### config.mk
export PLATFORM = asap7
export DESIGN_NAME = zoom_nn_ud_flat
export DESIGN_NICKNAME = d
export VERILOG_FILES = /design/src/rtl/zoom_nn_ud_if.sv /design/src/rtl/zoom_nn_ud.sv /design/src/flat_wrapper.sv
export SDC_FILE = /design/constraint.sdc
export NUM_CORES = 1
export LEC_CHECK = 0
export BUFFER_PORTS_ARGS = -buffer_cell BUFx2_ASAP7_75t_R
export CAP_MARGIN = 20
export CORE_ASPECT_RATIO = 2
export CORE_MARGIN = 1.5
export CORE_UTILIZATION = 62
export CORNER = TC
export CTS_CLUSTER_DIAMETER = 10
export DETAILED_ROUTE_END_ITERATION = 16
export PLACE_DENSITY = 0.84
export SYNTH_ARGS = -nofsm -noshare
export SYNTH_HDL_FRONTEND = slang
export SYNTH_SLANG_ARGS = --single-unit
export TNS_END_PERCENT = 1
### constraint.sdc
# times in ps, capacitances in fF
create_clock -name clk -period 510 [get_ports clk]
set_clock_uncertainty 10 [all_clocks]
set_input_delay 76.5 -clock clk [delete_from_list [all_inputs] [get_ports clk]]
set_output_delay 76.5 -clock clk [all_outputs]
set_load 5 [all_outputs]
### src/rtl/zoom_nn_ud_if.sv
// rtl/zoom_nn_ud_if.sv - handshake, ROM read and frame-RAM write signals of the resampler
interface zoom_nn_ud_if #(
  parameter int DATA_W = 8,
  parameter int ADDR_W = 19
);
  logic              start;
  logic              modo;
  logic [2:0]        fator;
  logic [ADDR_W-1:0] rom_addr;
  logic [DATA_W-1:0] rom_data;
  logic [ADDR_W-1:0] ram_wraddr;
  logic [DATA_W-1:0] ram_data;
  logic              ram_wren;
  logic              busy;
  logic              done;
  logic              erro;

  modport master (
    input  start, modo, fator, rom_data,
    output rom_addr, ram_wraddr, ram_data, ram_wren, busy, done, erro
  );

  modport slave (
    output start, modo, fator, rom_data,
    input  rom_addr, ram_wraddr, ram_data, ram_wren, busy, done, erro
  );
endinterface

### src/rtl/zoom_nn_ud.sv
// rtl/zoom_nn_ud.sv - nearest-neighbour zoom-in/zoom-out resampler, ROM to frame RAM
module zoom_nn_ud #(
  parameter int LARGURA = 160,
  parameter int ALTURA  = 120,
  parameter int DATA_W  = 8,
  parameter int ADDR_W  = 19,
  parameter int FMAX    = 4,
  parameter int RD_LAT  = 1
) (
  input  logic           clk,
  input  logic           reset,
  zoom_nn_ud_if.master   bus
);

  typedef enum logic [1:0] {S_IDLE, S_RUN, S_DRAIN, S_DONE} state_t;

  state_t            r_state;
  logic [ADDR_W-1:0] r_w, r_h, r_x, r_y, r_n;
  logic [ADDR_W-1:0] r_rstep, r_row_base, r_rom_addr;
  logic [2:0]        r_per, r_cstep, r_dj, r_di, r_dcnt;
  logic [RD_LAT-1:0] r_pv;
  logic [ADDR_W-1:0] r_pn [RD_LAT];
  logic [ADDR_W-1:0] r_ram_wraddr;
  logic [DATA_W-1:0] r_ram_data;
  logic              r_ram_wren, r_busy, r_done, r_erro;

  logic [ADDR_W-1:0] w_w, w_h, w_rstep;
  logic              w_legal;

  // Destination size per factor is an elaboration-time constant, so the
  // zoom-out division never reaches silicon as a divider.
  always_comb begin
    w_w     = '0;
    w_h     = '0;
    w_rstep = '0;
    for (int k = 1; k <= FMAX; k++) begin
      if (bus.fator == 3'(k)) begin
        if (bus.modo) begin
          w_w     = ADDR_W'(LARGURA / k);
          w_h     = ADDR_W'(ALTURA / k);
          w_rstep = ADDR_W'(LARGURA * k);
        end else begin
          w_w     = ADDR_W'(LARGURA * k);
          w_h     = ADDR_W'(ALTURA * k);
          w_rstep = ADDR_W'(LARGURA);
        end
      end
    end
    w_legal = (w_w != '0) && (w_h != '0);
  end

  // Zoom-in: source advances by 1 every f destination steps; zoom-out: by f every step.
  always_ff @(posedge clk or negedge reset) begin
    if (!reset) begin
      r_state      <= S_IDLE;
      r_w          <= '0;
      r_h          <= '0;
      r_x          <= '0;
      r_y          <= '0;
      r_n          <= '0;
      r_rstep      <= '0;
      r_row_base   <= '0;
      r_rom_addr   <= '0;
      r_per        <= '0;
      r_cstep      <= '0;
      r_dj         <= '0;
      r_di         <= '0;
      r_dcnt       <= '0;
      r_pv         <= '0;
      for (int k = 0; k < RD_LAT; k++) r_pn[k] <= '0;
      r_ram_wraddr <= '0;
      r_ram_data   <= '0;
      r_ram_wren   <= 1'b0;
      r_busy       <= 1'b0;
      r_done       <= 1'b0;
      r_erro       <= 1'b0;
    end else begin
      for (int k = 1; k < RD_LAT; k++) begin
        r_pv[k] <= r_pv[k-1];
        r_pn[k] <= r_pn[k-1];
      end
      r_pv[0]    <= 1'b0;
      r_ram_wren <= r_pv[RD_LAT-1];
      if (r_pv[RD_LAT-1]) begin
        r_ram_wraddr <= r_pn[RD_LAT-1];
        r_ram_data   <= bus.rom_data;
      end
      r_erro <= 1'b0;
      r_done <= 1'b0;

      case (r_state)
        S_IDLE: begin
          if (bus.start) begin
            if (w_legal) begin
              r_w        <= w_w;
              r_h        <= w_h;
              r_rstep    <= w_rstep;
              r_per      <= bus.modo ? 3'd1 : bus.fator;
              r_cstep    <= bus.modo ? bus.fator : 3'd1;
              r_x        <= '0;
              r_y        <= '0;
              r_dj       <= '0;
              r_di       <= '0;
              r_n        <= '0;
              r_row_base <= '0;
              r_rom_addr <= '0;
              r_pv[0]    <= 1'b1;
              r_pn[0]    <= '0;
              r_busy     <= 1'b1;
              r_state    <= S_RUN;
            end else begin
              r_erro <= 1'b1;
            end
          end
        end
        S_RUN: begin
          if (r_x == r_w - ADDR_W'(1) && r_y == r_h - ADDR_W'(1)) begin
            r_dcnt  <= '0;
            r_state <= S_DRAIN;
          end else begin
            r_n     <= r_n + ADDR_W'(1);
            r_pv[0] <= 1'b1;
            r_pn[0] <= r_n + ADDR_W'(1);
            if (r_x == r_w - ADDR_W'(1)) begin
              r_x  <= '0;
              r_y  <= r_y + ADDR_W'(1);
              r_dj <= '0;
              if (r_di == r_per - 3'd1) begin
                r_di       <= '0;
                r_row_base <= r_row_base + r_rstep;
                r_rom_addr <= r_row_base + r_rstep;
              end else begin
                r_di       <= r_di + 3'd1;
                r_rom_addr <= r_row_base;
              end
            end else begin
              r_x <= r_x + ADDR_W'(1);
              if (r_dj == r_per - 3'd1) begin
                r_dj       <= '0;
                r_rom_addr <= r_rom_addr + ADDR_W'(r_cstep);
              end else begin
                r_dj <= r_dj + 3'd1;
              end
            end
          end
        end
        S_DRAIN: begin
          if (r_dcnt == 3'(RD_LAT - 1)) begin
            r_busy  <= 1'b0;
            r_done  <= 1'b1;
            r_state <= S_DONE;
          end else begin
            r_dcnt <= r_dcnt + 3'd1;
          end
        end
        default: r_state <= S_IDLE;
      endcase
    end
  end

  assign bus.rom_addr   = r_rom_addr;
  assign bus.ram_wraddr = r_ram_wraddr;
  assign bus.ram_data   = r_ram_data;
  assign bus.ram_wren   = r_ram_wren;
  assign bus.busy       = r_busy;
  assign bus.done       = r_done;
  assign bus.erro       = r_erro;

endmodule

### src/flat_wrapper.sv
// flat-port wrapper written by rule: the top's interface ports become plain ports
module zoom_nn_ud_flat 
#(
  parameter int LARGURA = 160,
  parameter int ALTURA  = 120,
  parameter int DATA_W  = 8,
  parameter int ADDR_W  = 19,
  parameter int FMAX    = 4,
  parameter int RD_LAT  = 1
)
  (clk, reset, bus_start, bus_modo, bus_fator, bus_rom_data, bus_rom_addr, bus_ram_wraddr, bus_ram_data, bus_ram_wren, bus_busy, bus_done, bus_erro);
  zoom_nn_ud_if #(.DATA_W(DATA_W), .ADDR_W(ADDR_W)) bus_i ();
  input  logic clk;
  input  logic reset;
  input wire logic [$bits(bus_i.start)-1:0] bus_start;
  input wire logic [$bits(bus_i.modo)-1:0] bus_modo;
  input wire logic [$bits(bus_i.fator)-1:0] bus_fator;
  input wire logic [$bits(bus_i.rom_data)-1:0] bus_rom_data;
  output wire logic [$bits(bus_i.rom_addr)-1:0] bus_rom_addr;
  output wire logic [$bits(bus_i.ram_wraddr)-1:0] bus_ram_wraddr;
  output wire logic [$bits(bus_i.ram_data)-1:0] bus_ram_data;
  output wire logic [$bits(bus_i.ram_wren)-1:0] bus_ram_wren;
  output wire logic [$bits(bus_i.busy)-1:0] bus_busy;
  output wire logic [$bits(bus_i.done)-1:0] bus_done;
  output wire logic [$bits(bus_i.erro)-1:0] bus_erro;
  assign bus_i.start = bus_start;
  assign bus_i.modo = bus_modo;
  assign bus_i.fator = bus_fator;
  assign bus_i.rom_data = bus_rom_data;
  assign bus_rom_addr = bus_i.rom_addr;
  assign bus_ram_wraddr = bus_i.ram_wraddr;
  assign bus_ram_data = bus_i.ram_data;
  assign bus_ram_wren = bus_i.ram_wren;
  assign bus_busy = bus_i.busy;
  assign bus_done = bus_i.done;
  assign bus_erro = bus_i.erro;
  zoom_nn_ud #(.LARGURA(LARGURA), .ALTURA(ALTURA), .DATA_W(DATA_W), .ADDR_W(ADDR_W), .FMAX(FMAX), .RD_LAT(RD_LAT)) u_core (.clk(clk), .reset(reset), .bus(bus_i));
endmodule
==> flow_summary.html, run 1 <==
<table>
<tr><th>Metric</th><th>Value</th></tr>
<tr><th colspan="2">Floorplanning</th></tr>
<tr><td>Die height</td><td>24.3 microns</td></tr>
<tr><td>Full die area</td><td>331 sq um</td></tr>
<tr><td>Starting Density</td><td>62.9%</td></tr>
<tr><td>Core Rows</td><td>78</td></tr>
<tr><td>Count of pins on the block boundary</td><td>65</td></tr>
<tr><td>Horiz. Die Dim</td><td>13.6 microns</td></tr>
<tr><td>Area of the core region</td><td>223 sq um</td></tr>
<tr><th colspan="2">Synth</th></tr>
<tr><td>Synthesized-area fraction occupied by xor and xnor cells</td><td>4.26%</td></tr>
<tr><td>Compound-cell area share of the yosys netlist</td><td>24.7%</td></tr>
<tr><td>Area share of the leading cell type in the synthesized netlist</td><td>42.2%</td></tr>
<tr><td>Main combinational cell family by area after synthesis</td><td>compound AO/OA/AOI/OAI gates</td></tr>
<tr><td>Adder-cell share of the synthesized area</td><td>1.10%</td></tr>
<tr><td>Dominant synthesized flop cell</td><td>DFFASRHQNx1</td></tr>
<tr><td>Async set or reset register ratio after synthesis</td><td>100%</td></tr>
<tr><td>Number of cells produced by synthesis</td><td>1001</td></tr>
<tr><td>Synth Area per Inst</td><td>0.140 sq um</td></tr>
<tr><td>Fraction of the mapped netlist area in simple logic gates</td><td>20.7%</td></tr>
<tr><td>Sequential fraction of the synthesis area</td><td>42.2%</td></tr>
<tr><td>Synthesized flop and latch total</td><td>156</td></tr>
<tr><td>Warnings, synthesis</td><td>1</td></tr>
<tr><td>Top post-synthesis cells by count</td><td>DFFASRHQNx1, INVx1, AO21x1</td></tr>
<tr><td>Dominant cells by area after synthesis</td><td>DFFASRHQNx1, AO21x1, OA21x2, OAI21x1, INVx1</td></tr>
<tr><td>Total standard cell area after synthesis</td><td>140 sq um</td></tr>
<tr><td>Top-count cell post-synth</td><td>DFFASRHQNx1</td></tr>
<tr><td>Library cell occupying the most area in the post-synthesis netlist</td><td>DFFASRHQNx1</td></tr>
<tr><td>Number of distinct library cells after synthesis</td><td>47</td></tr>
<tr><th colspan="2">Worst setup path</th></tr>
<tr><td>Worst path top cell family by delay</td><td>simple AND/OR/NAND/NOR gates</td></tr>
<tr><td>Kind of end point of the critical path</td><td>register</td></tr>
<tr><td>Setup Crit Path Kind</td><td>reg -&gt; reg</td></tr>
<tr><td>Setup slack, reg-to-reg</td><td>34 ps</td></tr>
<tr><td>Cell count of the worst reg-to-reg path</td><td>10</td></tr>
<tr><td>Data required, critical path</td><td>567 ps</td></tr>
<tr><td>Nature of the critical path startpoint</td><td>register</td></tr>
<tr><td>Number of gates on the worst path with buffers counted</td><td>10</td></tr>
<tr><td>Critical path, cell by cell</td><td>BUFx3, AND3x1, XNOR2x2, OR2x2, OR5x1, OR5x1, NAND2x2, BUFx6f, OA21x2, AO31x2</td></tr>
<tr><td>Signal arrival time at the worst endpoint</td><td>533 ps</td></tr>
<tr><td>Slowest cell on crit path</td><td>DFFASRHQNx1</td></tr>
<tr><td>Reg-to-reg critical path endpoint</td><td>u_core.bus.rom_addr[17]</td></tr>
<tr><td>Peak fanout along the critical path</td><td>27</td></tr>
<tr><td>Startpoint of the worst register-to-register path</td><td>u_core.r_h[1]</td></tr>
<tr><td>Crit path buf inv count</td><td>2</td></tr>
<tr><td>Cell type with the highest occurrence count on the critical path</td><td>OR5x1</td></tr>
<tr><td>Biggest cell delay along the critical path</td><td>89 ps</td></tr>
<tr><th colspan="2">Placed design</th></tr>
<tr><td>Port Buffer Count</td><td>64</td></tr>
<tr><td>Setup slack at placement</td><td>44.0 ps</td></tr>
<tr><td>Cell Count Post-Placement</td><td>1348</td></tr>
<tr><td>Global placement routability congestion</td><td>0.556</td></tr>
<tr><td>Detail Placement HPWL</td><td>2160 microns</td></tr>
<tr><th colspan="2">Route</th></tr>
<tr><td>Wirelength per Cell</td><td>2.08 microns</td></tr>
<tr><td>Final WL</td><td>2890 microns</td></tr>
<tr><td>Remaining number of nets flagged by the antenna check after routing</td><td>0</td></tr>
<tr><td>Total via count in the routed design</td><td>10100</td></tr>
<tr><td>Routed via count divided by cell count</td><td>7.30</td></tr>
<tr><td>Starting DRT DRC Count</td><td>280</td></tr>
<tr><td>DRC violation count after routing</td><td>0</td></tr>
<tr><td>Detailed-router iteration count before antenna repair</td><td>4</td></tr>
<tr><th colspan="2">STA</th></tr>
<tr><td>Max_slew headroom</td><td>22.2%</td></tr>
<tr><td>Post-route clock period utilization</td><td>93.2%</td></tr>
<tr><td>Pin slew with the least headroom to its limit</td><td>249 ps</td></tr>
<tr><td>Shortest period the worst path allows</td><td>476 ps</td></tr>
<tr><td>Unrepaired setup endpoints after global routing</td><td>false</td></tr>
<tr><td>Smallest setup slack after layout</td><td>34.4 ps</td></tr>
<tr><td>Final TNS setup</td><td>0 ps</td></tr>
<tr><td>Max Slew Vio Count</td><td>0</td></tr>
<tr><td>Endpoints failing setup</td><td>0</td></tr>
<tr><td>Hold slack final</td><td>8.17 ps</td></tr>
<tr><td>Final number of hold-violating endpoints</td><td>0</td></tr>
<tr><td>Maximum clock frequency</td><td>2100 MHz</td></tr>
<tr><th colspan="2">Clock network</th></tr>
<tr><td>Post-CTS Setup Bufs</td><td>0</td></tr>
<tr><td>Post-cts hold buffer count</td><td>8</td></tr>
<tr><td>Clock sink count</td><td>156</td></tr>
<tr><td>Clock-pin slew of the registers on the worst-case setup and hold paths</td><td>16 ps</td></tr>
<tr><td>Root Driver</td><td>BUFx4</td></tr>
<tr><td>Insertion delay of the later-clocked pin in the worst-skew pair</td><td>87 ps</td></tr>
<tr><td>Post-cts gate resize count</td><td>0</td></tr>
<tr><td>Number of buffers added by the clock tree synthesis step</td><td>17</td></tr>
<tr><td>Number of levels in the clock H-tree</td><td>4</td></tr>
<tr><td>Clk buf depth</td><td>2</td></tr>
<tr><td>Clock tree from TritonCTS</td><td>built</td></tr>
<tr><th colspan="2">Pwr</th></tr>
<tr><td>Power per Cell Area</td><td>10700 mW/mm^2</td></tr>
<tr><td>Total chip power</td><td>1.72 mW</td></tr>
<tr><td>Leakage component of the power</td><td>113 nW</td></tr>
<tr><td>Worst-case vdd ir drop</td><td>6900 uV</td></tr>
<tr><th colspan="2">GRT</th></tr>
<tr><td>Wire length of the first global-routing pass</td><td>4600 microns</td></tr>
<tr><td>Via count of the first global-routing pass</td><td>9356</td></tr>
<tr><td>Aggregate global-route resource usage</td><td>10.7%</td></tr>
<tr><td>Pin count of the biggest net entering global routing</td><td>73</td></tr>
<tr><td>GR Overflow Total</td><td>0</td></tr>
<tr><th colspan="2">Min path</th></tr>
<tr><td>Tightest Hold Check Type</td><td>in -&gt; async</td></tr>
<tr><th colspan="2">Finish</th></tr>
<tr><td>Number of diodes added for antenna fixing</td><td>0</td></tr>
<tr><td>Post-synthesis to final-layout area growth</td><td>14.2%</td></tr>
<tr><td>Share of layout cells above drive strength 1</td><td>26.0%</td></tr>
<tr><td>Register area</td><td>59.1 sq um</td></tr>
<tr><td>Count of placed standard cells in the final layout, fillers left out</td><td>1388</td></tr>
<tr><td>Number of nets at the end of the flow</td><td>1239</td></tr>
<tr><td>FILL cells</td><td>1155</td></tr>
<tr><td>Footprint of the multi-input gates</td><td>71.2 sq um</td></tr>
<tr><th colspan="2">Flow run</th></tr>
<tr><td>Max-capacitance violation count</td><td>0</td></tr>
<tr><th colspan="2">Run status</th></tr>
<tr><td>Status</td><td>finished, final reports clean</td></tr>
</table>
==> cell families after synthesis <==
| kind of cell | after synthesis |
|---|---|
| AOI/OAI and AO/OA | 312 |
| xor gates and xnor gates | 37 |
| adders and majority gates | 9 |
| buffers and inverters | 180 |
| DFF | 156 |
| other | 1 |
| and+or+nand+nor | 306 |
==> worst max path at each step <==
stage / from / to / slack, ps
floorplan: u_core.bus.rom_addr[1] / u_core.bus.rom_addr[17] / 63
global placement: u_core.r_rstep[8] / u_core.r_row_base[16] / 49
detailed placement: u_core.r_cstep[0] / u_core.bus.rom_addr[17] / 44
CTS: u_core.r_cstep[0] / u_core.bus.rom_addr[17] / 38
global route: u_core.r_cstep[0] / u_core.bus.rom_addr[17] / 25
finish: u_core.r_h[1] / u_core.bus.rom_addr[17] / 34
==> state kept, by name, summed over array words and instances, names as in the netlist, 2 cells and up <==
name / cells
u_core.bus.ram_wraddr: 19
u_core.r_n: 19
u_core.r_row_base: 14
u_core.r_y: 19
u_core.r_w: 6
u_core.r_h: 8
u_core.r_di: 3
u_core.bus.ram_data: 8
u_core.r_dcnt: 3
u_core.r_dj: 3
u_core.r_cstep: 3
u_core.r_rstep: 3
u_core.r_per: 3
u_core.r_x: 19
u_core.bus.rom_addr: 19
u_core.r_state: 2
==> routing by layer <==
| layer | global-route usage [%] | wire length, microns | up-vias |
|---|---|---|---|
| M7 | 0 | 0 | - |
| M6 | 0 | 0 | 0 |
| M5 | 2.20 | 48 | 0 |
| M4 | 1.98 | 238 | 47 |
| M3 | 26.3 | 1730 | 622 |
| M2 | 20.5 | 866 | 5710 |
| M1 | - | - | 3756 |
==> per-stage QoR <==
step	utilization [%]	cell area [sq um]
3_3_place_gp	69.3	154
4_1_cts	71.9	160
5_1_grt	71.9	160
2_1_floorplan	-	147
6_report	71.9	160
3_5_place_dp	69.3	154
==> cell type report <==
| cell class | count | share of cell area (%) |
|---|---|---|
| repair buffers | 95 | 4.70 |
| well taps | 156 | 2.84 |
| clock buffers | 21 | 2.49 |
| inverters | 129 | 3.57 |
| clock inverters | 11 | 0.764 |
| multi-input cells | 664 | 44.5 |
| tie cells | 156 | 4.26 |
| flip-flops and latches | 156 | 36.9 |
==> power by group <==
part	switching [mW]	internal, mW
Clock	0.150	0.171
Sequential	0.0886	0.388
Combinational	0.541	0.383
==> cell usage in the layout (no fill, tap or decap), types with 4 or more instances in the layout <==
| cell | Yosys | final |
|---|---|---|
| TIEHIx1 | 1 | 156 |
| DFFASRHQNx1 | 156 | 156 |
| AND3x1 | 33 | 33 |
| INVx1 | 127 | 127 |
| OAI22x1 | 16 | 16 |
| OR5x1 | 14 | 14 |
| AO21x1 | 94 | 94 |
| NAND2x1 | 51 | 51 |
| BUFx10 | 0 | 17 |
| AOI22x1 | 6 | 6 |
| MAJx2 | 4 | 4 |
| BUFx3 | 6 | 19 |
| AO32x1 | 17 | 17 |
| OR4x1 | 15 | 15 |
| OR2x2 | 26 | 26 |
| XNOR2x2 | 26 | 26 |
| NOR3x1 | 5 | 5 |
| BUFx6f | 3 | 4 |
| AO221x1 | 8 | 8 |
| OR3x1 | 60 | 60 |
| AND4x1 | 18 | 18 |
| INVx4 | 0 | 6 |
| OA21x2 | 73 | 73 |
| NOR2x1 | 39 | 39 |
| XOR2x2 | 8 | 8 |
| NAND3x1 | 4 | 4 |
| FAx1 | 5 | 5 |
| OA211x2 | 11 | 11 |
| AND2x2 | 28 | 28 |
| BUFx2 | 40 | 72 |
| AO22x1 | 9 | 9 |
| OAI21x1 | 51 | 51 |
| AOI21x1 | 13 | 13 |
| AND5x1 | 6 | 6 |
| AOI211x1 | 5 | 5 |
(Power assumes the default switching activity.)
==> inputs of run 2 (changes only) <==
Clock period 510 ps to 480 ps, I/O delays scaled along.
==> run 2 against run 1 <==
  * Design area is 1.4% higher
  * Worst hold slack worse by 7.7 ps
  * Worst setup slack worse by 27 ps
  * Clock power is 6.9% higher
  * Maximum frequency is 0.71% higher
  * Critical endpoint is now u_core.r_x[17]
  * Largest cell class unchanged
==> flow_summary.html, run 2 (same netlist as run 1, synthesis figures left out) <==
<table>
<tr><th>Metric</th><th>Value</th></tr>
<tr><th colspan="2">Run status</th></tr>
<tr><td>Status</td><td>finished, final reports clean</td></tr>
<tr><th colspan="2">Clock network</th></tr>
<tr><td>Root Driver</td><td>BUFx4</td></tr>
<tr><td>Insertion delay of the later-clocked pin in the worst-skew pair</td><td>89 ps (+2 ps)</td></tr>
<tr><td>Clock tree from TritonCTS</td><td>built</td></tr>
<tr><td>Clock-pin slew of the registers on the worst-case setup and hold paths</td><td>17 ps (about the same)</td></tr>
<tr><td>Number of levels in the clock H-tree</td><td>4 (unchanged)</td></tr>
<tr><td>Clk buf depth</td><td>2 (unchanged)</td></tr>
<tr><td>Number of buffers added by the clock tree synthesis step</td><td>17 (unchanged)</td></tr>
<tr><td>Post-cts gate resize count</td><td>0 (unchanged)</td></tr>
<tr><td>Clock sink count</td><td>156 (unchanged)</td></tr>
<tr><th colspan="2">GRT</th></tr>
<tr><td>GR Overflow Total</td><td>0 (unchanged)</td></tr>
<tr><td>Pin count of the biggest net entering global routing</td><td>62 (-15%)</td></tr>
<tr><td>Wire length of the first global-routing pass</td><td>4630 microns (+0.63%)</td></tr>
<tr><td>Via count of the first global-routing pass</td><td>9534 (+1.9%)</td></tr>
<tr><td>Aggregate global-route resource usage</td><td>10.8% (+0.069 points)</td></tr>
<tr><th colspan="2">Route</th></tr>
<tr><td>Detailed-router iteration count before antenna repair</td><td>4 (unchanged)</td></tr>
<tr><td>Remaining number of nets flagged by the antenna check after routing</td><td>0 (unchanged)</td></tr>
<tr><td>Routed via count divided by cell count</td><td>7.31 (+0.18%)</td></tr>
<tr><td>DRC violation count after routing</td><td>0 (unchanged)</td></tr>
<tr><td>Final WL</td><td>2890 microns (about the same)</td></tr>
<tr><td>Starting DRT DRC Count</td><td>301 (+7.5%)</td></tr>
<tr><td>Wirelength per Cell</td><td>2.05 microns (-1.5%)</td></tr>
<tr><td>Total via count in the routed design</td><td>10300 (+1.8%)</td></tr>
<tr><th colspan="2">Finish</th></tr>
<tr><td>Highest-count cells in the layout ignoring fill and taps</td><td>DFFASRHQNx1, TIEHIx1, INVx1, AO21x1, BUFx2</td></tr>
<tr><td>Footprint of the multi-input gates</td><td>71.2 sq um (unchanged)</td></tr>
<tr><td>Number of diodes added for antenna fixing</td><td>0 (unchanged)</td></tr>
<tr><td>Share of layout cells above drive strength 1</td><td>27.3% (+1.3 points)</td></tr>
<tr><td>Post-synthesis to final-layout area growth</td><td>15.8%</td></tr>
<tr><td>Number of nets at the end of the flow</td><td>1261 (+1.8%)</td></tr>
<tr><td>FILL cells</td><td>1111 (-3.8%)</td></tr>
<tr><td>Register area</td><td>59.1 sq um (unchanged)</td></tr>
<tr><th colspan="2">Worst setup path</th></tr>
<tr><td>Nature of the critical path startpoint</td><td>register</td></tr>
<tr><td>Setup Crit Path Kind</td><td>reg -&gt; reg</td></tr>
<tr><td>Setup slack, reg-to-reg</td><td>8 ps (-27 ps)</td></tr>
<tr><td>Slowest cell on crit path</td><td>DFFASRHQNx1</td></tr>
<tr><td>Signal arrival time at the worst endpoint</td><td>530 ps (-3 ps)</td></tr>
<tr><td>Biggest cell delay along the critical path</td><td>82 ps (-7 ps)</td></tr>
<tr><td>Cell type with the highest occurrence count on the critical path</td><td>OR5x1</td></tr>
<tr><td>Data required, critical path</td><td>538 ps (-29 ps)</td></tr>
<tr><td>Critical path, cell by cell</td><td>AND4x2, XNOR2x2, OR2x2, OR5x1, OR5x1, NAND2x2, BUFx6f, AO21x1, OA21x2</td></tr>
<tr><td>Kind of end point of the critical path</td><td>register</td></tr>
<tr><td>Peak fanout along the critical path</td><td>24 (-11%)</td></tr>
<tr><th colspan="2">Placed design</th></tr>
<tr><td>Detail Placement HPWL</td><td>2180 microns (+0.75%)</td></tr>
<tr><td>Setup slack at placement</td><td>17.9 ps (-26.2 ps)</td></tr>
<tr><td>Global placement routability congestion</td><td>0.578 (+4.0%)</td></tr>
<tr><td>Port Buffer Count</td><td>64 (unchanged)</td></tr>
<tr><th colspan="2">STA</th></tr>
<tr><td>Post-route clock period utilization</td><td>98.4% (+5.1 points)</td></tr>
<tr><td>Final number of hold-violating endpoints</td><td>0 (unchanged)</td></tr>
<tr><td>Final TNS setup</td><td>0 ps (unchanged)</td></tr>
<tr><td>Max Slew Vio Count</td><td>0 (unchanged)</td></tr>
<tr><td>Pin slew with the least headroom to its limit</td><td>206 ps (-43.2 ps)</td></tr>
<tr><td>Maximum clock frequency</td><td>2120 MHz (+0.71%)</td></tr>
<tr><td>Smallest setup slack after layout</td><td>7.79 ps (-26.7 ps)</td></tr>
<tr><td>Unrepaired setup endpoints after global routing</td><td>false</td></tr>
<tr><td>Shortest period the worst path allows</td><td>472 ps (-3.34 ps)</td></tr>
<tr><td>Hold slack final</td><td>0.517 ps (-7.65 ps)</td></tr>
<tr><td>Endpoints failing setup</td><td>0 (unchanged)</td></tr>
<tr><td>Max_slew headroom</td><td>35.7% (+14 points)</td></tr>
<tr><th colspan="2">Floorplanning</th></tr>
<tr><td>Die height</td><td>24.3 microns (unchanged)</td></tr>
<tr><td>Count of pins on the block boundary</td><td>65 (unchanged)</td></tr>
<tr><td>Starting Density</td><td>62.9% (unchanged)</td></tr>
<tr><td>Full die area</td><td>331 sq um (unchanged)</td></tr>
<tr><td>Core Rows</td><td>78 (unchanged)</td></tr>
<tr><td>Area of the core region</td><td>223 sq um (unchanged)</td></tr>
<tr><td>Horiz. Die Dim</td><td>13.6 microns (unchanged)</td></tr>
<tr><th colspan="2">Min path</th></tr>
<tr><td>Tightest Hold Check Type</td><td>in -&gt; async</td></tr>
<tr><th colspan="2">Pwr</th></tr>
<tr><td>Total chip power</td><td>1.85 mW (+7.7%)</td></tr>
<tr><td>Worst-case vdd ir drop</td><td>7120 uV (+3.2%)</td></tr>
<tr><td>Leakage component of the power</td><td>117 nW (+3.2%)</td></tr>
<tr><td>Power per Cell Area</td><td>11400 mW/mm^2 (+6.3%)</td></tr>
<tr><th colspan="2">Flow run</th></tr>
<tr><td>Max-capacitance violation count</td><td>0 (unchanged)</td></tr>
</table>
[run 2: what timing repair did]
action	CTS	global route
endpoints found under the hold margin	20	0
setup buffers	0	2
hold buffers	10	0
setup endpoints to repair	0	3
[run 2: stage by stage]
stage / utilization [%] / instances / instance area [sq um]
after floorplan: - / 1156 / 147
after global placement: 70.0 / 1366 / 156
after detailed placement: 70.0 / 1366 / 156
after CTS: 72.8 / 1408 / 162
after global routing: 72.9 / 1410 / 162
final: 72.9 / 1410 / 162
[run 2: final cells by class]
type / instances / area share (%)
repair buffers: 117 / 5.83
clock buffers: 22 / 2.52
well taps: 156 / 2.80
inverters: 129 / 3.52
clock inverters: 10 / 0.853
flip-flops and latches: 156 / 36.4
tie cells: 156 / 4.20
multi-input cells: 664 / 43.9
[run 2: per-layer routing]
layer,wire length [microns],GRT usage [%],up-vias
M2,875,21.1,5813
M6,0,0,0
M7,0,0,-
M1,-,-,3800
M5,71,2.86,0
M4,241,1.86,59
M3,1700,25.8,642
[run 2: report_power, final]
group          internal [mW]  switching [mW]  total, mW
Combinational          0.425           0.587       1.01
Clock                  0.186           0.158      0.343
Sequential             0.413          0.0861      0.499
Total                   1.02           0.831       1.85
[run 2: critical path: cells and delay by family (launching register included)]
family	cells	cell delay [ps]
and+or+nand+nor	5	220
DFF	1	82
AOI/OAI and AO/OA	2	46
xor gates and xnor gates	1	42
buffers and inverters	1	37
[run 2: worst paths after layout]
check | from | to | cells after the start
worst min-delay path | reset | u_core.bus.ram_data[0] | 2
worst min register to register | u_core.bus.busy | u_core.bus.busy | 1
min in group clk | bus_rom_data[7] | u_core.bus.ram_data[7] | 3
worst max register to register | u_core.r_rstep[8] | u_core.r_x[17] | 9
max in group asynchronous | reset | u_core.r_row_base[14] | 3
worst max-delay path | u_core.r_rstep[8] | u_core.r_x[17] | 9
==> inputs of run 3 (changes only) <==
Settings changed: CELL_PAD_IN_SITES_DETAIL_PLACEMENT from default to 0, CELL_PAD_IN_SITES_GLOBAL_PLACEMENT from default to 2, CORE_UTILIZATION 62 to 42, PLACE_DENSITY 0.84 to 0.83, RECOVER_POWER from default to 50.
==> run 3 against run 2 <==
  * The flow now finishes with violations (capacitance limit, slew limit)
  * Flip-flop and latch count is the same
  * Worst setup slack gained 11 ps
  * Clock-buffer cell count grew 2
  * Design area grew 1.6%
  * Utilization shrank 23 points
  * Combinational power is essentially flat
  * Critical endpoint is now u_core.r_x[9]
  * Largest cell class unchanged
  * Largest power group unchanged
==> flow_summary.html, run 3 (same netlist as run 1, synthesis figures left out) <==
<table>
<tr><th>Metric</th><th>Value</th></tr>
<tr><th colspan="2">Run status</th></tr>
<tr><td>Status</td><td>finished, violations left</td></tr>
<tr><td>Violations in the final reports</td><td>capacitance limit, slew limit</td></tr>
<tr><th colspan="2">Pwr</th></tr>
<tr><td>Sw frac</td><td>42.9% (-1.9 points)</td></tr>
<tr><td>Leakage component of the power</td><td>121 nW (+3.1%)</td></tr>
<tr><td>Worst-case vdd ir drop</td><td>3920 uV (-45%)</td></tr>
<tr><td>Net switching component of the power</td><td>0.848 mW (+2.0%)</td></tr>
<tr><td>Relative contribution of combinational cells to total power</td><td>51.5% (-3.1 points)</td></tr>
<tr><td>Part of the total power dissipated in the clock network</td><td>23.2% (+4.7 points)</td></tr>
<tr><td>Cell Int Power</td><td>1.13 mW (+10%)</td></tr>
<tr><td>Power per Cell Area</td><td>12000 mW/mm^2 (+4.9%)</td></tr>
<tr><td>Part of the total power dissipated in sequential elements</td><td>25.3% (-1.6 points)</td></tr>
<tr><th colspan="2">Floorplanning</th></tr>
<tr><td>Full die area</td><td>459 sq um (+39%)</td></tr>
<tr><td>Area of the core region</td><td>331 sq um (+49%)</td></tr>
<tr><td>Horiz. Die Dim</td><td>15.9 microns (+17%)</td></tr>
<tr><td>Die height</td><td>28.8 microns (+19%)</td></tr>
<tr><td>Core Rows</td><td>95 (+22%)</td></tr>
<tr><td>Starting Density</td><td>42.4% (-21 points)</td></tr>
<tr><td>Count of pins on the block boundary</td><td>65 (unchanged)</td></tr>
<tr><th colspan="2">Route</th></tr>
<tr><td>Starting DRT DRC Count</td><td>178 (-41%)</td></tr>
<tr><td>Routed M2 length</td><td>1080 microns (+23%)</td></tr>
<tr><td>Remaining number of nets flagged by the antenna check after routing</td><td>0 (unchanged)</td></tr>
<tr><td>Final WL</td><td>3220 microns (+11%)</td></tr>
<tr><td>Total via count in the routed design</td><td>10100 (-2.3%)</td></tr>
<tr><td>Top Metal Used</td><td>M5</td></tr>
<tr><td>Routed wl M3</td><td>1900 microns (+12%)</td></tr>
<tr><td>Wirelength per Cell</td><td>2.23 microns (+8.7%)</td></tr>
<tr><td>Routed via count divided by cell count</td><td>6.97 (-4.7%)</td></tr>
<tr><td>Detailed-router iteration count before antenna repair</td><td>4 (unchanged)</td></tr>
<tr><td>DR WL M4</td><td>185 microns (-23%)</td></tr>
<tr><td>DRC violation count after routing</td><td>0 (unchanged)</td></tr>
<tr><th colspan="2">STA</th></tr>
<tr><td>Pin slew with the least headroom to its limit</td><td>551 ps (+346 ps)</td></tr>
<tr><td>Final TNS setup</td><td>0 ps (unchanged)</td></tr>
<tr><td>Shortest period the worst path allows</td><td>462 ps (-10.6 ps)</td></tr>
<tr><td>Max Slew Vio Count</td><td>103 (+103)</td></tr>
<tr><td>Max_slew headroom</td><td>-72.3% (-110 points)</td></tr>
<tr><td>Unrepaired setup endpoints after global routing</td><td>false</td></tr>
<tr><td>Maximum clock frequency</td><td>2170 MHz (+2.3%)</td></tr>
<tr><td>Endpoints failing setup</td><td>0 (unchanged)</td></tr>
<tr><td>Post-route clock period utilization</td><td>96.2% (-2.2 points)</td></tr>
<tr><td>Final number of hold-violating endpoints</td><td>0 (unchanged)</td></tr>
<tr><th colspan="2">Finish</th></tr>
<tr><td>FILL cells</td><td>1861 (+68%)</td></tr>
<tr><td>Share of layout cells above drive strength 1</td><td>27.3% (+0.058 points)</td></tr>
<tr><td>Register area</td><td>59.1 sq um (unchanged)</td></tr>
<tr><td>Footprint of the multi-input gates</td><td>71.2 sq um (unchanged)</td></tr>
<tr><td>Count of placed standard cells in the final layout, fillers left out</td><td>1445 (+2.5%)</td></tr>
<tr><td>Post-synthesis to final-layout area growth</td><td>17.7%</td></tr>
<tr><td>Post-route standard cell area excluding fillers</td><td>165 sq um (+1.6%)</td></tr>
<tr><td>Number of diodes added for antenna fixing</td><td>0 (unchanged)</td></tr>
<tr><td>Number of nets at the end of the flow</td><td>1262 (+0.079%)</td></tr>
<tr><td>Highest-count cells in the layout ignoring fill and taps</td><td>DFFASRHQNx1, TIEHIx1, INVx1, AO21x1, BUFx2</td></tr>
<tr><th colspan="2">Clock network</th></tr>
<tr><td>Clock-pin slew of the registers on the worst-case setup and hold paths</td><td>13 ps (-5 ps)</td></tr>
<tr><td>Clk buf depth</td><td>2 (unchanged)</td></tr>
<tr><td>Root Driver</td><td>BUFx8</td></tr>
<tr><td>Number of levels in the clock H-tree</td><td>4 (unchanged)</td></tr>
<tr><td>Post-cts gate resize count</td><td>0 (unchanged)</td></tr>
<tr><td>Insertion delay of the later-clocked pin in the worst-skew pair</td><td>81 ps (-8 ps)</td></tr>
<tr><td>Clock tree from TritonCTS</td><td>built</td></tr>
<tr><td>Clock sink count</td><td>156 (unchanged)</td></tr>
<tr><td>Number of buffers added by the clock tree synthesis step</td><td>17 (unchanged)</td></tr>
<tr><th colspan="2">Placed design</th></tr>
<tr><td>Detail Placement HPWL</td><td>2420 microns (+11%)</td></tr>
<tr><td>Port Buffer Count</td><td>64 (unchanged)</td></tr>
<tr><td>Global placement routability congestion</td><td>0.544 (-5.8%)</td></tr>
<tr><td>Placed instance area</td><td>157 sq um (+0.75%)</td></tr>
<tr><td>Cell Count Post-Placement</td><td>1402 (+2.6%)</td></tr>
<tr><th colspan="2">GRT</th></tr>
<tr><td>Via count of the first global-routing pass</td><td>9118 (-4.4%)</td></tr>
<tr><td>Wire length of the first global-routing pass</td><td>4950 microns (+6.8%)</td></tr>
<tr><td>Aggregate global-route resource usage</td><td>8.57% (-2.2 points)</td></tr>
<tr><td>Pin count of the biggest net entering global routing</td><td>103 (+66%)</td></tr>
<tr><td>GR Overflow Total</td><td>0 (unchanged)</td></tr>
<tr><th colspan="2">Worst setup path</th></tr>
<tr><td>Setup Crit Path Kind</td><td>reg -&gt; reg</td></tr>
<tr><td>Setup slack, reg-to-reg</td><td>18 ps (+11 ps)</td></tr>
<tr><td>Cell count of the worst reg-to-reg path</td><td>10 (+1)</td></tr>
<tr><td>Reg-to-reg critical path endpoint</td><td>u_core.r_x[9]</td></tr>
<tr><td>Signal arrival time at the worst endpoint</td><td>510 ps (-20 ps)</td></tr>
<tr><td>Nature of the critical path startpoint</td><td>register</td></tr>
<tr><td>Data required, critical path</td><td>528 ps (-10 ps)</td></tr>
<tr><td>Startpoint of the worst register-to-register path</td><td>u_core.r_h[1]</td></tr>
<tr><td>Kind of end point of the critical path</td><td>register</td></tr>
<tr><td>Peak fanout along the critical path</td><td>22 (-8.3%)</td></tr>
<tr><th colspan="2">Min path</th></tr>
<tr><td>Tightest Hold Check Type</td><td>in -&gt; async</td></tr>
<tr><th colspan="2">Flow run</th></tr>
<tr><td>Max-capacitance violation count</td><td>1 (+1)</td></tr>
</table>
[run 3: cell types whose count changed in the layout (fill, tap and decap cells not counted), moves of 2 or more]
cell / delta
BUFx16f: +16
BUFx10: -14
BUFx2: +3
INVx4: +2
INVx5: -2
[run 3: how the worst max path moves through the flow]
| stage | startpoint | endpoint | cells after the start |
|---|---|---|---|
| floorplan | u_core.bus.rom_addr[1] | u_core.bus.rom_addr[17] | 10 |
| global placement | u_core.r_rstep[8] | u_core.r_x[9] | 9 |
| detailed placement | u_core.r_rstep[8] | u_core.r_x[14] | 9 |
| CTS | u_core.r_rstep[8] | u_core.r_x[9] | 9 |
| global route | u_core.r_h[1] | u_core.r_x[9] | 10 |
| finish | u_core.r_h[1] | u_core.r_x[9] | 10 |
[run 3: layout make-up]
type	instances	area share, %
timing repair buffer	118	5.73
tap	190	3.36
clock inverter	8	0.389
multi-input combinational	664	43.2
inverter	129	3.46
tie	156	4.14
clock buffer	24	3.91
sequential	156	35.8
[run 3: routing by layer]
metal	GRT usage (%)	vias to the layer above
M3	20.5	402
M5	1.84	0
M2	17.0	5829
M6	0	0
M7	0	-
M1	-	3801
M4	1.68	46
[run 3: power by group through the flow]
stage | sequential [mW] | clock [mW] | combinational [mW]
floorplan | 0.490 | 0 | 0.852
global placement | 0.506 | 0 | 1.01
detailed placement | 0.507 | 0 | 1.02
CTS | 0.501 | 0.465 | 1.02
global route | 0.506 | 0.478 | 1.07
finish | 0.499 | 0.458 | 1.02
[run 3: per-stage QoR]
step	hold slack [ps]	utilization, %	power [mW]	setup slack (ps)
2_1_floorplan	40.8	-	1.34	32.8
3_3_place_gp	47.2	47.5	1.52	16.3
3_5_place_dp	48.6	47.5	1.53	16.3
4_1_cts	0.537	49.8	1.99	9.63
5_1_grt	5.22	49.8	2.05	5.98
6_report	9.22	49.8	1.98	18.4
[run 3: critical path, stage by stage (launching register included)]
cell         delay [ps]
DFFASRHQNx1          78
BUFx3                35
INVx2                21
AOI221x1             27
OR3x1                36
OR5x1                55
OR5x1                52
NAND2x2              27
BUFx3                42
AO21x1               26
OA21x2               21
[run 3: what timing repair did]
action | CTS | global route
hold endpoints to repair | 8 | 1
hold buffers | 9 | 1
endpoints found under the setup margin | 0 | 14
setup buffers | 0 | 1
